<file path="src/rtl/axi4_lite_cmd_sequencer.sv">
// Command sequencer for an AXI4-lite master: queues read/write commands, issues
// them one at a time as start pulses, and returns completions or forced timeouts.
module axi4_lite_cmd_sequencer #(
    parameter int DATA_WIDTH = 32,
    parameter int ADDRESS    = 32,
    parameter int DEPTH      = 4,
    parameter int TIMEOUT    = 255
) (
    input  logic                  ACLK,
    input  logic                  ARESETN,
    input  logic                  cmd_valid,
    output logic                  cmd_ready,
    input  logic                  cmd_write,
    input  logic [ADDRESS-1:0]    cmd_addr,
    input  logic [DATA_WIDTH-1:0] cmd_wdata,
    output logic                  read_s,
    output logic                  write_s,
    output logic [ADDRESS-1:0]    address,
    output logic [DATA_WIDTH-1:0] W_data,
    input  logic                  bus_bdone,
    input  logic                  bus_rdone,
    input  logic [DATA_WIDTH-1:0] bus_rdata,
    input  logic [1:0]            bus_resp,
    output logic                  rsp_valid,
    input  logic                  rsp_ready,
    output logic                  rsp_write,
    output logic [DATA_WIDTH-1:0] rsp_data,
    output logic [1:0]            rsp_resp,
    output logic                  busy
);

    localparam int PTR_W = (DEPTH > 1) ? $clog2(DEPTH) : 1;
    localparam int CNT_W = PTR_W + 1;
    localparam int TO_W  = 16;
    localparam logic [TO_W-1:0]  TO_LAST   = TO_W'(TIMEOUT - 1);
    localparam logic [CNT_W-1:0] CNT_FULL  = CNT_W'(DEPTH);
    localparam logic [1:0]       RESP_SLVERR = 2'b10;

    typedef enum logic [1:0] {
        ST_IDLE,
        ST_ISSUE,
        ST_WAIT,
        ST_RESP
    } state_t;

    state_t state_reg, state_next;

    logic [ADDRESS-1:0]    fifo_addr  [DEPTH];
    logic [DATA_WIDTH-1:0] fifo_data  [DEPTH];
    logic                  fifo_write [DEPTH];

    logic [PTR_W-1:0] wr_ptr_reg;
    logic [PTR_W-1:0] rd_ptr_reg;
    logic [CNT_W-1:0] count_reg;

    logic [ADDRESS-1:0]    address_reg;
    logic [DATA_WIDTH-1:0] wdata_reg;
    logic                  type_reg;
    logic [TO_W-1:0]       to_cnt_reg;

    logic                  rsp_write_reg;
    logic [DATA_WIDTH-1:0] rsp_data_reg;
    logic [1:0]            rsp_resp_reg;

    logic fifo_push;
    logic fifo_pop;
    logic bus_match;
    logic timeout_hit;

    assign cmd_ready   = (count_reg != CNT_FULL);
    assign fifo_push   = cmd_valid && cmd_ready;
    assign fifo_pop    = (state_reg == ST_IDLE) && (count_reg != '0);
    assign bus_match   = type_reg ? bus_bdone : bus_rdone;
    assign timeout_hit = (to_cnt_reg == TO_LAST);

    // One storage slot per entry; only the slot under the write pointer loads.
    generate
        for (genvar gi = 0; gi < DEPTH; gi++) begin : g_slot
            always_ff @(posedge ACLK) begin
                if (fifo_push && (wr_ptr_reg == PTR_W'(gi))) begin
                    fifo_addr[gi]  <= cmd_addr;
                    fifo_data[gi]  <= cmd_wdata;
                    fifo_write[gi] <= cmd_write;
                end
            end
        end
    endgenerate

    always_ff @(posedge ACLK or negedge ARESETN) begin
        if (!ARESETN) begin
            wr_ptr_reg <= '0;
            rd_ptr_reg <= '0;
            count_reg  <= '0;
        end else begin
            if (fifo_push) begin
                wr_ptr_reg <= wr_ptr_reg + PTR_W'(1);
            end
            if (fifo_pop) begin
                rd_ptr_reg <= rd_ptr_reg + PTR_W'(1);
            end
            case ({fifo_push, fifo_pop})
                2'b10:   count_reg <= count_reg + CNT_W'(1);
                2'b01:   count_reg <= count_reg - CNT_W'(1);
                default: count_reg <= count_reg;
            endcase
        end
    end

    always_ff @(posedge ACLK or negedge ARESETN) begin
        if (!ARESETN) begin
            state_reg <= ST_IDLE;
        end else begin
            state_reg <= state_next;
        end
    end

    always_comb begin
        state_next = state_reg;
        case (state_reg)
            ST_IDLE: begin
                if (fifo_pop) begin
                    state_next = ST_ISSUE;
                end
            end
            ST_ISSUE: begin
                state_next = ST_WAIT;
            end
            ST_WAIT: begin
                // A matching done on the last allowed cycle still wins over the timeout.
                if (bus_match || timeout_hit) begin
                    state_next = ST_RESP;
                end
            end
            ST_RESP: begin
                if (rsp_ready) begin
                    state_next = ST_IDLE;
                end
            end
            default: state_next = ST_IDLE;
        endcase
    end

    always_ff @(posedge ACLK or negedge ARESETN) begin
        if (!ARESETN) begin
            address_reg   <= '0;
            wdata_reg     <= '0;
            type_reg      <= 1'b0;
            to_cnt_reg    <= '0;
            rsp_write_reg <= 1'b0;
            rsp_data_reg  <= '0;
            rsp_resp_reg  <= '0;
        end else begin
            if (fifo_pop) begin
                address_reg <= fifo_addr[rd_ptr_reg];
                wdata_reg   <= fifo_data[rd_ptr_reg];
                type_reg    <= fifo_write[rd_ptr_reg];
            end

            if (state_reg == ST_ISSUE) begin
                to_cnt_reg <= '0;
            end else if ((state_reg == ST_WAIT) && !bus_match) begin
                to_cnt_reg <= to_cnt_reg + TO_W'(1);
            end

            if ((state_reg == ST_WAIT) && (bus_match || timeout_hit)) begin
                rsp_write_reg <= type_reg;
                if (bus_match) begin
                    rsp_resp_reg <= bus_resp;
                    rsp_data_reg <= type_reg ? '0 : bus_rdata;
                end else begin
                    rsp_resp_reg <= RESP_SLVERR;
                    rsp_data_reg <= '0;
                end
            end
        end
    end

    assign read_s    = (state_reg == ST_ISSUE) && !type_reg;
    assign write_s   = (state_reg == ST_ISSUE) && type_reg;
    assign address   = address_reg;
    assign W_data    = wdata_reg;
    assign rsp_valid = (state_reg == ST_RESP);
    assign rsp_write = rsp_write_reg;
    assign rsp_data  = rsp_data_reg;
    assign rsp_resp  = rsp_resp_reg;
    assign busy      = (state_reg != ST_IDLE);

endmodule

</file>
<file path="config.mk">
export PLATFORM = ihp-sg13g2
export DESIGN_NAME = axi4_lite_cmd_sequencer
export DESIGN_NICKNAME = d
export VERILOG_FILES = /design/src/rtl/axi4_lite_cmd_sequencer.sv
export SDC_FILE = /design/constraint.sdc
export NUM_CORES = 1
export LEC_CHECK = 0
export BUFFER_PORTS_ARGS = -buffer_cell sg13g2_buf_2
export CAP_MARGIN = 20
export CORE_MARGIN = 20
export CORE_UTILIZATION = 40
export CTS_CLUSTER_DIAMETER = 30
export DETAILED_ROUTE_END_ITERATION = 10
export SYNTH_ARGS = -nofsm -noshare
export SYNTH_HDL_FRONTEND = slang
export SYNTH_SLANG_ARGS = --single-unit
</file>
<file path="constraint.sdc">
create_clock -name ACLK -period 1.45 [get_ports ACLK]
set_clock_uncertainty 0.2 [all_clocks]
set_input_delay 0.0725 -clock ACLK [delete_from_list [all_inputs] [get_ports ACLK]]
set_output_delay 0.0725 -clock ACLK [all_outputs]
set_load 0.1 [all_outputs]
</file>
## After elaboration in Yosys (flattened, before gate mapping)

Memories as Yosys holds them, arrays and structs flattened. A register that Yosys moved wholly into a read port is not among the register bits.
Index checks and enable logic that the tools add are counted.

- Memories: 3
- Register bits: 60
- Logic and storage cells: 107
- Bits of input ports: 105
- Memory bits (writable): 260
- Output and inout bits: 104

- Add/sub/neg operators: 5
- Muxes and demuxes: 46
- Reductions and logical operators: 32
- Eq/ne operators: 13

Memories:

| name | depth | bits a word | rd ports | clocked after memory_dff | wr ports | line | text |
|---|---|---|---|---|---|---|---|
| fifo_addr | 4 | 32 | 1 | 1 | 1 | 48 | `logic [ADDRESS-1:0] fifo_addr [DEPTH];` |
| fifo_data | 4 | 32 | 1 | 1 | 1 | 49 | `logic [DATA_WIDTH-1:0] fifo_data [DEPTH];` |
| fifo_write | 4 | 1 | 1 | 1 | 1 | 50 | `logic fifo_write [DEPTH];` |

Operators by type and width:

| cell | number |
|---|---|
| $mux W32 | 8 |
| $reduce_or A32 Y1 | 6 |
| $mux W16 | 2 |
| $mux W2 | 13 |
| $mux W1 | 21 |
| $add A16 B1 Y16 const B | 1 |
| $eq A16 B8 Y1 const B | 1 |
| $eq A2 B2 Y1 const B | 5 |
| $logic_and A1 B1 Y1 | 10 |
| $pmux W2 S4 | 1 |
| $eq A2 B1 Y1 const B | 3 |
| $pmux W3 S2 | 1 |
| $reduce_bool A2 Y1 | 3 |
| $logic_not A1 Y1 | 5 |
| $add A2 B1 Y2 const B | 2 |
| $logic_not A2 Y1 | 2 |
| $ne A2 B1 Y1 const B | 2 |
| $add A3 B1 Y3 const B | 1 |
| $ne A3 B3 Y1 const B | 1 |
| $reduce_and A3 Y1 | 1 |
| $reduce_bool A3 Y1 | 1 |
| $reduce_or A1 Y1 | 3 |
| $sub A3 B1 Y3 const B | 1 |
| $ne A2 B2 Y1 const B | 1 |
| $logic_or A1 B1 Y1 | 1 |

## Depth between registers and ports, before layout

Gate-level depths: netlist (run 1).

- Word-level depth: 9
- Depth in mapped cells: 9
- Depth with buffers taken out: 5

## Worst setup path after synthesis (run 1)

Ideal clock, no wire load.

- Path kind: reg2reg
- Start point: reg state_reg[0]
- End point: reg address_reg[17] (netlist: address[17]), read port of fifo_addr
- Clock period less this slack: 1.437 ns
- Cell stages (with the launch flop): 9
- Required time: 1.124 ns
- Slack: 0.013 ns
- Setup time: 0.126 ns
- Path buffers: 4
- Arrival: 1.111 ns
- Cell sequence: dfrbpq_1 -> buf_4 -> nor2_1 -> inv_2 -> nor2_1 -> buf_2 -> buf_8 -> buf_8 -> mux2_1

- Word-level cells in the longest chain between the ends: 2

Ends and longest elaborated chain:

| item | line | text |
|---|---|---|
| start: declaration | 46 | `state_t state_reg, state_next;` |
| start signal: assignment | 113 | `state_reg <= state_next;` |
| $logic_not A2 Y1 | 72 | `assign fifo_pop = (state_reg == ST_IDLE) && (count_reg != '0);` |
| $logic_and A1 B1 Y1 | 72 |  |
| end: declaration | 56 | `logic [ADDRESS-1:0] address_reg;` |

No other way between the ends.
A chain may end at the register's enable or synchronous reset.

## Worst setup path after layout (run 1)

- Start point: reg state_reg[0]
- End point: reg rsp_data_reg[27] (netlist: rsp_data[27])

- Word-level cells in the longest chain between the ends: 2

Ends and longest elaborated chain:

| item | line | text |
|---|---|---|
| $eq A2 B2 Y1 | 165 | `if ((state_reg == ST_WAIT) && (bus_match \|\| timeout_hit)) begin` |
| $logic_and A1 B1 Y1 | 165 |  |
| end signal: assignment | 169 | `rsp_data_reg <= type_reg ? '0 : bus_rdata;` |
| end: declaration | 62 | `logic [DATA_WIDTH-1:0] rsp_data_reg;` |

No other way between the ends.

==> results of run 1 <==
[cell families (layout without fill, tap and decap cells)]
kind of cell | after synthesis | count (layout) | share of synthesized area, %
compound gates | 96 | 96 | 3.15
xor+xnor | 10 | 10 | 0.474
buf+inv | 126 | 793 | 4.52
flops | 385 | 385 | 61.6
mux | 398 | 398 | 27.8
other cells | 1 | 260 | 0.0237
simple gates | 79 | 79 | 2.43
[power by group]
| group | switching, uW | total, uW | internal [uW] |
|---|---|---|---|
| logic | 9250 | 17000 | 7770 |
| clock network | 5050 | 19700 | 14600 |
| registers | 1930 | 23500 | 21600 |
| total | 16200 | 60200 | 44000 |
[per-stage QoR]
stage	area, um2	utilization (%)	cells	worst slack, ps	hold WS (ps)
finish	44900	59.7	2021	53.0	42.0
global placement	35000	46.5	1642	-85.4	19.0
global route	44900	59.7	2021	-46.4	1.93
CTS	44600	59.3	2012	-19.1	0.283
floorplan	32500	-	1354	13.3	-52.6
detailed placement	35000	46.5	1642	-96.7	25.4
[layout by cell type (no fill, tap or decap), types with 3 or more instances in the layout]
cell type / instances
dfrbpq_1: 384
mux2_1: 333
tiehi: 260
buf_2: 241
dlygate4sd3_1: 159
buf_16: 133
buf_1: 74
inv_1: 70
mux4_1: 65
buf_8: 56
o21ai_1: 43
a22oi_1: 33
buf_4: 27
inv_2: 23
nor2_1: 16
a21oi_1: 11
inv_4: 10
xnor2_1: 9
nand3_1: 8
nand2_1: 8
nor2b_1: 7
a21o_1: 7
nor3_1: 6
and2_1: 5
nand4_1: 4
nor2_2: 3
nand2_2: 3
nor3_2: 3
nand3b_1: 3
[what timing repair did]
action,4_1_cts,5_1_grt
hold buffers,156,3
endpoints found under the setup margin,85,252
pin swaps,2,6
gates resized for setup,13,30
setup buffers,0,7
endpoints found under the hold margin,380,5
[layer usage]
layer / vias to the layer above / global-route usage [%] / wire length [um]
Metal3: 148 / 12.9 / 27300
Metal5: - / 0 / 0
Metal2: 5187 / 19.9 / 34000
Metal1: 5904 / - / -
Metal4: 0 / 0.128 / 1120
[worst max path at each step]
stage                        to  cells past startpoint      startpoint  slack (ps)
6_report           rsp_data[27]                      5    state_reg[0]          50
5_1_grt            rsp_data[27]                      6  to_cnt_reg[13]         -50
4_1_cts        fifo_data[3][30]                      6    count_reg[0]         -20
3_5_place_dp         address[8]                      6    count_reg[1]        -100
3_3_place_gp        address[15]                      6    count_reg[1]         -90
2_1_floorplan       address[17]                      8    state_reg[0]          10
[critical path, stage by stage, from the launching register on]
cell and delay [ps]:
dfrbpq_1 230, nand2b_2 140, buf_1 210, buf_1 220, a22oi_1 150, o21ai_1 90
[final cells by class]
| cell class | instances | area share (%) |
|---|---|---|
| Sequential cell | 385 | 42.0 |
| Multi-Input combinational cell | 583 | 23.2 |
| Clock buffer | 158 | 14.7 |
| Timing Repair Buffer | 532 | 14.4 |
| Tie cell | 260 | 4.20 |
| Clock inverter | 56 | 0.889 |
| Inverter | 47 | 0.574 |
==> reports/metrics.cfg, run 1 <==
[run_status]
status=complete, but fails checks
violations=max-fanout violations

[floorplan]
rows=72
dieArea_um2=100000
core_area_um2=75200
die_w_um=317
die_y_um=317
io_pins=209
start_util_pct=40.7
tapcell.inserted=0

[finish]
fin_nets=2043
reg_top3=fifo_addr: 128 flops, fifo_data: 128 flops
regArea_um2=18900
layout-drive-gt1-share_pct=25.1
multiInputGateArea_um2=10400
fillers=3477
syn_to_final_growth_pct=46.6
antenna_cells=0

[grt]
grt_use_total_pct=8.06
grt_pass1_wl_um=93500
overflow=0
grt_max_degree=17
antenna_found_initial=0
grt_pass1_vias=12423

[logic_synthesis]
ys_top_cells_by_count=dfrbpq_1, mux2_1, mux4_1
yosys_warnings=1
yosys-top-cells-area=dfrbpq_1, mux2_1, mux4_1
synth_area_um2=30600
dominantRegCellSynth=dfrbpq_1
postSynthCellCount=1095
yosysMostFrequentCell=dfrbpq_1
syn_avg_cell_area_um2=28.0
yosysTopAreaCellShare_pct=61.6
synth.ff_latch_count=385
seq_area_frac_synth_pct=61.6
ys_types=35
synth_top_area_cell=dfrbpq_1

[cts]
cts_tree=built
clockBufferDepth=3
clk_latency_ps=430
clk_pin_slew_ps=20
cts_made_buffers=129
cts_root_buffer=buf_8
clock_sinks=385
h-tree-depth=4

[power]
power_leakage_uw=2.38
ir_worst_vdd_mv=30.7
p_per_area_nw_per_um2=1340
p_total_uw=60200

[worst_hold_path]
hold_class=primary input to flip-flop
hold_path_end=fifo_addr[3][1]
holdPathStages=3
min_from=cmd_addr[1]

[setup_path]
r2r-end=rsp_data[27]
critPathArrivalTime_ps=1470
startpoint_type=flip-flop
reg2reg_from=state_reg[0]
r2r_slack_ps=50
crit_fanout=8
path_class=flip-flop to flip-flop
rr_worst_depth=5
endpoint_kind=flip-flop
required_ps=1520

[timing]
final-hold-violation-count=0
final.period_utilization_pct=96.3
slew_headroom_pct=89.4
tightest_slew_ps=265
drv_fanout=1
tns_ps=0
rsz0062_at_grt=true
fmax_ghz=0.716
period_minus_slack_ps=1400
slew_violations=0
setup_viol=0

[place]
place_congestion=0.496
hpwl_um=41600
portBuffers=208

[route]
finalWirelength_um=62500
drc=0
via_count=11239
drt_pass1_iterations=4
ant_nets=0
drt-initial-drc-count=542
via_per_inst=5.56
routedWlPerCell_um=30.9

[run]
maxCapViolCount=0

No activity file was read; power rests on OpenSTA's default activity.
==> run 2: changes to the inputs <==
--- a/config.mk
+++ b/config.mk
@@ -7,10 +7,11 @@
 export LEC_CHECK = 0
 export BUFFER_PORTS_ARGS = -buffer_cell sg13g2_buf_2
 export CAP_MARGIN = 20
-export CORE_MARGIN = 20
+export CORE_MARGIN = 18
 export CORE_UTILIZATION = 40
 export CTS_CLUSTER_DIAMETER = 30
 export DETAILED_ROUTE_END_ITERATION = 10
+export HOLD_SLACK_MARGIN = 0.15
 export SYNTH_ARGS = -nofsm -noshare
 export SYNTH_HDL_FRONTEND = slang
 export SYNTH_SLANG_ARGS = --single-unit
==> run 2 against run 1 <==
Effect of this change:
- the flow still finishes with violations (max-fanout violations)
- via count grew 14%
- non-clock buffer count is 343 higher
- die area down 2.5%
- final area increased by 12%
- global-route usage increased by 0.50 points
- worst hold slack better by 81 ps
- fmax fell by 0.64%
- highest routed layer is now Metal5
==> reports/metrics.cfg, run 2 (same netlist as run 1, synthesis figures left out) <==
[run_status]
status=complete, but fails checks
violations=max-fanout violations

[finish]
syn_to_final_growth_pct=63.9
reg_top3=fifo_addr: 128 flops, fifo_data: 128 flops
stdcell_area_um2=50200  ; +12%
antenna_cells=0  ; unchanged
layout_commonest_cell=dlygate4sd3_1
fin_util_pct=66.8  ; +7.2 points
fin_nets=2385  ; +17%
final_cell_mix=dlygate4sd3_1, dfrbpq_1, mux2_1
layout-drive-gt1-share_pct=20.8  ; -4.3 points

[power]
ir_worst_vdd_mv=25.9  ; -15%
power_leakage_uw=2.17  ; -8.6%
p_total_uw=64800  ; +7.5%
p_per_area_nw_per_um2=1290  ; -3.8%

[route]
wl_metal3_um=28700  ; +5.1%
drc=0  ; unchanged
drt_pass1_iterations=5  ; +1
finalWirelength_um=68900  ; +10%
via_per_inst=5.41  ; -2.6%
wl_metal4_um=1550  ; +39%
routedWlPerCell_um=29.2  ; -5.5%
wl_metal2_um=38600  ; +13%
drt-initial-drc-count=593  ; +9.4%
ant_nets=0  ; unchanged
via_count=12779  ; +14%

[setup_path]
startpoint_type=flip-flop
required_ps=1520  ; about the same
cp_top_family=buffers and inverters
critPathArrivalTime_ps=1480  ; about the same
r2r_slack_ps=40  ; about the same
crit_fanout=7  ; -1
crit_slowest_cell=mux2_1
worstSetupPathDepth=8  ; +3
max_stage_delay_ps=230  ; about the same
path_class=flip-flop to flip-flop
endpoint_kind=flip-flop
critPathBufInv=5  ; +3
crit_chain=mux2_1, buf_2, inv_1, o21ai_1, buf_2, buf_8, buf_8, o21ai_1
rr_worst_depth=8  ; +3

[floorplan]
tapcell.inserted=0  ; unchanged
core_area_um2=75100  ; -0.17%
start_util_pct=40.8  ; +0.071 points
die_w_um=313  ; -1.3%
io_pins=209  ; unchanged
dieArea_um2=97800  ; -2.5%
rows=72  ; unchanged
die_y_um=313  ; -1.3%

[timing]
final-hold-violation-count=0  ; unchanged
drv_fanout=1  ; unchanged
fmax_ghz=0.711  ; -0.64%
slew_violations=0  ; unchanged
period_minus_slack_ps=1410  ; +9.02 ps
setup_viol=0  ; unchanged
final.period_utilization_pct=97.0  ; +0.62 points
tightest_slew_ps=243  ; -22.8 ps
slew_headroom_pct=90.3  ; +0.91 points

[grt]
grt_pass1_vias=13496  ; +8.6%
grt_use_total_pct=8.56  ; +0.50 points
antenna_found_initial=0  ; unchanged
overflow=0  ; unchanged
grt_max_degree=17  ; unchanged
grt_pass1_wl_um=99100  ; +6.0%

[cts]
clk_latency_ps=420  ; about the same
cts_made_buffers=128  ; -0.78%
clk_pin_slew_ps=20  ; about the same
cts_root_buffer=buf_8
cts_tree=built
h-tree-depth=4  ; unchanged
clockBufferDepth=3  ; unchanged
clock_sinks=385  ; unchanged

[worst_hold_path]
hold_class=flip-flop to flip-flop
holdPathStages=2  ; -1

[place]
hpwl_um=40700  ; -2.3%
place_congestion=0.503  ; +1.3%
portBuffers=208  ; unchanged
dpl_cell_area_um2=34900  ; -0.36%

[run]
maxCapViolCount=0  ; unchanged

==> run 2: power breakdown <==
group | switching [uW] | internal [uW]
sequential | 1760 | 21600
combinational | 10200 | 12000
clock | 4970 | 14300
==> run 2: per-stage QoR <==
step	hold WS [ps]	cells	worst slack, ps	setup TNS (ps)
after CTS	-334	2220	-4.95	-9.35
final	123	2360	43.9	0
after floorplan	-52.6	1354	13.3	0
after detailed placement	23.6	1639	0.649	0
after global routing	138	2360	-40.2	-218
after global placement	25.8	1639	-2.79	-9.53
==> run 2: layout make-up <==
type | count | area [um2]
clock inverter | 54 | 357
tie | 260 | 1890
sequential | 385 | 18900
fill | 3014 | 24900
inverter | 47 | 258
clock buffer | 156 | 6470
multi-input combinational | 583 | 10400
timing repair buffer | 875 | 11900
==> run 2: worst register-to-register path: cells and delay by family, from the launching register on <==
family                 cells  stage delay (ps)
muxes                      1              230
buffers and inverters      5              460
DFF                        1              190
AOI/OAI and AO/OA          2              170
==> run 2: worst paths after layout <==
check | startpoint | to
worst max-delay path | type_reg | rsp_data[3]
worst min-delay path | rsp_resp[0] | rsp_resp[0]
worst max register to register | type_reg | rsp_data[3]
worst min register to register | rsp_resp[0] | rsp_resp[0]
max in group asynchronous | ARESETN | rsp_data[23]
min in group asynchronous | ARESETN | W_data[25]
==> run 2: metal layers <==
layer	up-vias	track usage [%]	share of wire (%)
Metal1	6610	-	-
Metal2	5945	21.8	56
Metal3	216	13.2	42
Metal4	8	0.178	2.2
Metal5	-	0	0.073
==> run 2: timing repair <==
action                     in CTS  in global routing
hold buffers                  371                139
hold endpoints to repair      500                230
setup endpoints to repair      21                176
setup buffers                   0                  1
gates resized for setup         9                 19
pin swaps                       0                  4
==> run 3: changes to the inputs <==
==> constraint.sdc (replaced) <==
create_clock -name ACLK -period 1.45 [get_ports ACLK]
set_clock_uncertainty 0.2 [all_clocks]
set_input_delay 0.145 -clock ACLK [delete_from_list [all_inputs] [get_ports ACLK]]
set_output_delay 0.145 -clock ACLK [all_outputs]
set_load 0.1 [all_outputs]
==> run 3 against run 2 <==
Effect of this change:
- the run still ends with max-fanout violations unresolved
- register-to-register slack about the same
- critical path depth shrank 1
- sequential power barely moved
- power grew 5.3%
- critical endpoint is now rsp_data[13]
- wire length grew 4.0%
- final area increased by 2.4%
- utilization grew 1.6 points
- critical path type unchanged
- combinational power barely moved
- global-route usage rose by 0.29 points
- first-iteration DRC count is 13% higher
- worst hold slack about the same
- highest routed layer unchanged
- count of clock-buffer cells in the layout grew 35
==> reports/metrics.cfg, run 3 (same netlist as run 1, synthesis figures left out) <==
[run]
maxCapViolCount=0  ; unchanged

[floorplan]
die_y_um=313  ; unchanged
core_area_um2=75100  ; unchanged
rows=72  ; unchanged
io_pins=209  ; unchanged
die_w_um=313  ; unchanged
dieArea_um2=97800  ; unchanged
start_util_pct=40.8  ; unchanged
tapcell.inserted=0  ; unchanged

[setup_path]
critPathBufInv=4  ; -1
startpoint=state_reg[0]
path_class=flip-flop to flip-flop
crit_fanout=8  ; +1
required_ps=1600  ; +80 ps
endpoint_kind=flip-flop
reg2reg_from=state_reg[0]
startpoint_type=flip-flop
rr_worst_depth=7  ; -1
cpMostUsedCell=buf_2
worstSetupPathDepth=7  ; -1
critPathArrivalTime_ps=1550  ; +70 ps
cp_top_family=buffers and inverters
max_stage_delay_ps=200  ; -30 ps
crit_chain=buf_1, nand2b_2, buf_2, buf_2, buf_2, a22oi_1, o21ai_1
crit_slowest_cell=dfrbpq_2

[grt]
grt_pass1_vias=13750  ; +1.9%
grt_use_total_pct=8.85  ; +0.29 points
antenna_found_initial=0  ; unchanged
grt_max_degree=17  ; unchanged
grt_pass1_wl_um=102000  ; +3.0%
overflow=0  ; unchanged

[timing]
setup_viol=0  ; unchanged
tns_ps=0  ; unchanged
rsz0062_at_grt=true
final.period_utilization_pct=96.7  ; -0.25 points
period_minus_slack_ps=1400  ; -3.64 ps
fmax_ghz=0.713  ; +0.26%
setup_slack_ps=47.6  ; +3.64 ps
drv_fanout=1  ; unchanged
final-hold-violation-count=0  ; unchanged
slew_violations=0  ; unchanged
tightest_slew_ps=291  ; +48.8 ps
slew_headroom_pct=88.4  ; -1.9 points

[finish]
syn_to_final_growth_pct=67.9
final_cell_mix=dlygate4sd3_1, dfrbpq_1, mux2_1
layout-drive-gt1-share_pct=22.1  ; +1.3 points
reg_top3=fifo_addr: 128 flops, fifo_data: 128 flops
antenna_cells=0  ; unchanged
fin_nets=2421  ; +1.5%
layout_commonest_cell=dlygate4sd3_1
fillers=2899  ; -3.8%

[cts]
clk_latency_ps=490  ; +70 ps
clk_pin_slew_ps=20  ; about the same
cts_made_buffers=162  ; +27%
h-tree-depth=5  ; +1
cts_tree=built
clock_sinks=385  ; unchanged
clockBufferDepth=4  ; +1
cts_root_buffer=buf_8

[power]
p_total_uw=68200  ; +5.3%
power_leakage_uw=2.14  ; -1.6%
p_per_area_nw_per_um2=1330  ; +2.8%
ir_worst_vdd_mv=33.8  ; +30%

[route]
via_per_inst=5.48  ; +1.3%
drt_pass1_iterations=4  ; -1
drt-initial-drc-count=668  ; +13%
finalWirelength_um=71700  ; +4.0%
ant_nets=0  ; unchanged
via_count=13127  ; +2.7%
routedWlPerCell_um=29.9  ; +2.5%
drc=0  ; unchanged

[place]
place_congestion=0.501  ; -0.38%
portBuffers=208  ; unchanged
preCtsSetupSlack_ps=15.7  ; +15.1 ps
hpwl_um=40600  ; -0.11%

[run_status]
violations=max-fanout violations
status=complete, but fails checks

[worst_hold_path]
min_from=rsp_data[30]
holdPathStages=2  ; unchanged
hold_class=flip-flop to flip-flop

## run 3: changes by cell type in the layout (fill, tap and decap cells not counted), sizes merged
cell         change
buf             +40
inv              -3
dlygate4sd3      -3
## run 3: power breakdown
part / switching (uW) / internal [uW]
clock: 5550 / 16900
combinational: 10300 / 12000
sequential: 1860 / 21600
total: 17700 / 50500
## run 3: worst min-delay path, delay by kind of cell (launching register included)
kind	cells	cell delay (ps)
buf+inv	1	40
flops	1	190
compound gates	1	60
## run 3: worst paths after layout
kind	slack (ps)	end
hold reg to reg	120	rsp_data[30]
setup / recovery	50	rsp_data[13]
max in group asynchronous	410	rsp_data[21]
setup reg to reg	50	rsp_data[13]
hold / removal	120	rsp_data[30]
min in group asynchronous	180	to_cnt_reg[4]
## run 3: final cells by class
type | count | area [um2] | area share, %
multi-input combinational | 583 | 10400 | 20.3
sequential | 385 | 18900 | 36.7
inverter | 47 | 261 | 0.508
timing repair buffer | 877 | 12000 | 23.3
tie | 260 | 1890 | 3.67
clock buffer | 191 | 7640 | 14.9
clock inverter | 51 | 330 | 0.642
## run 3: what timing repair did
action,4_1_cts,5_1_grt
setup buffers,2,3
cloned,0,0
endpoints found under the hold margin,496,212
endpoints found under the setup margin,5,93
hold buffers,378,129
pin swaps,1,6
gates resized for setup,17,22
## run 3: per-stage QoR
stage	hold slack, ps	std cells	instance area [um2]	util (%)
finish	122	2394	51400	68.4
CTS	-335	2262	49200	65.5
detailed placement	95.7	1640	34900	46.5
global route	150	2394	51400	68.4
floorplan	19.9	1354	32500	-
global placement	91.0	1640	34900	46.5
## run 3: layer usage
metal	vias up	wire length [um]	track usage, %
Metal5	-	19	0
Metal2	6225	40800	22.8
Metal4	2	1460	0.152
Metal1	6685	-	-
Metal3	215	29400	13.4
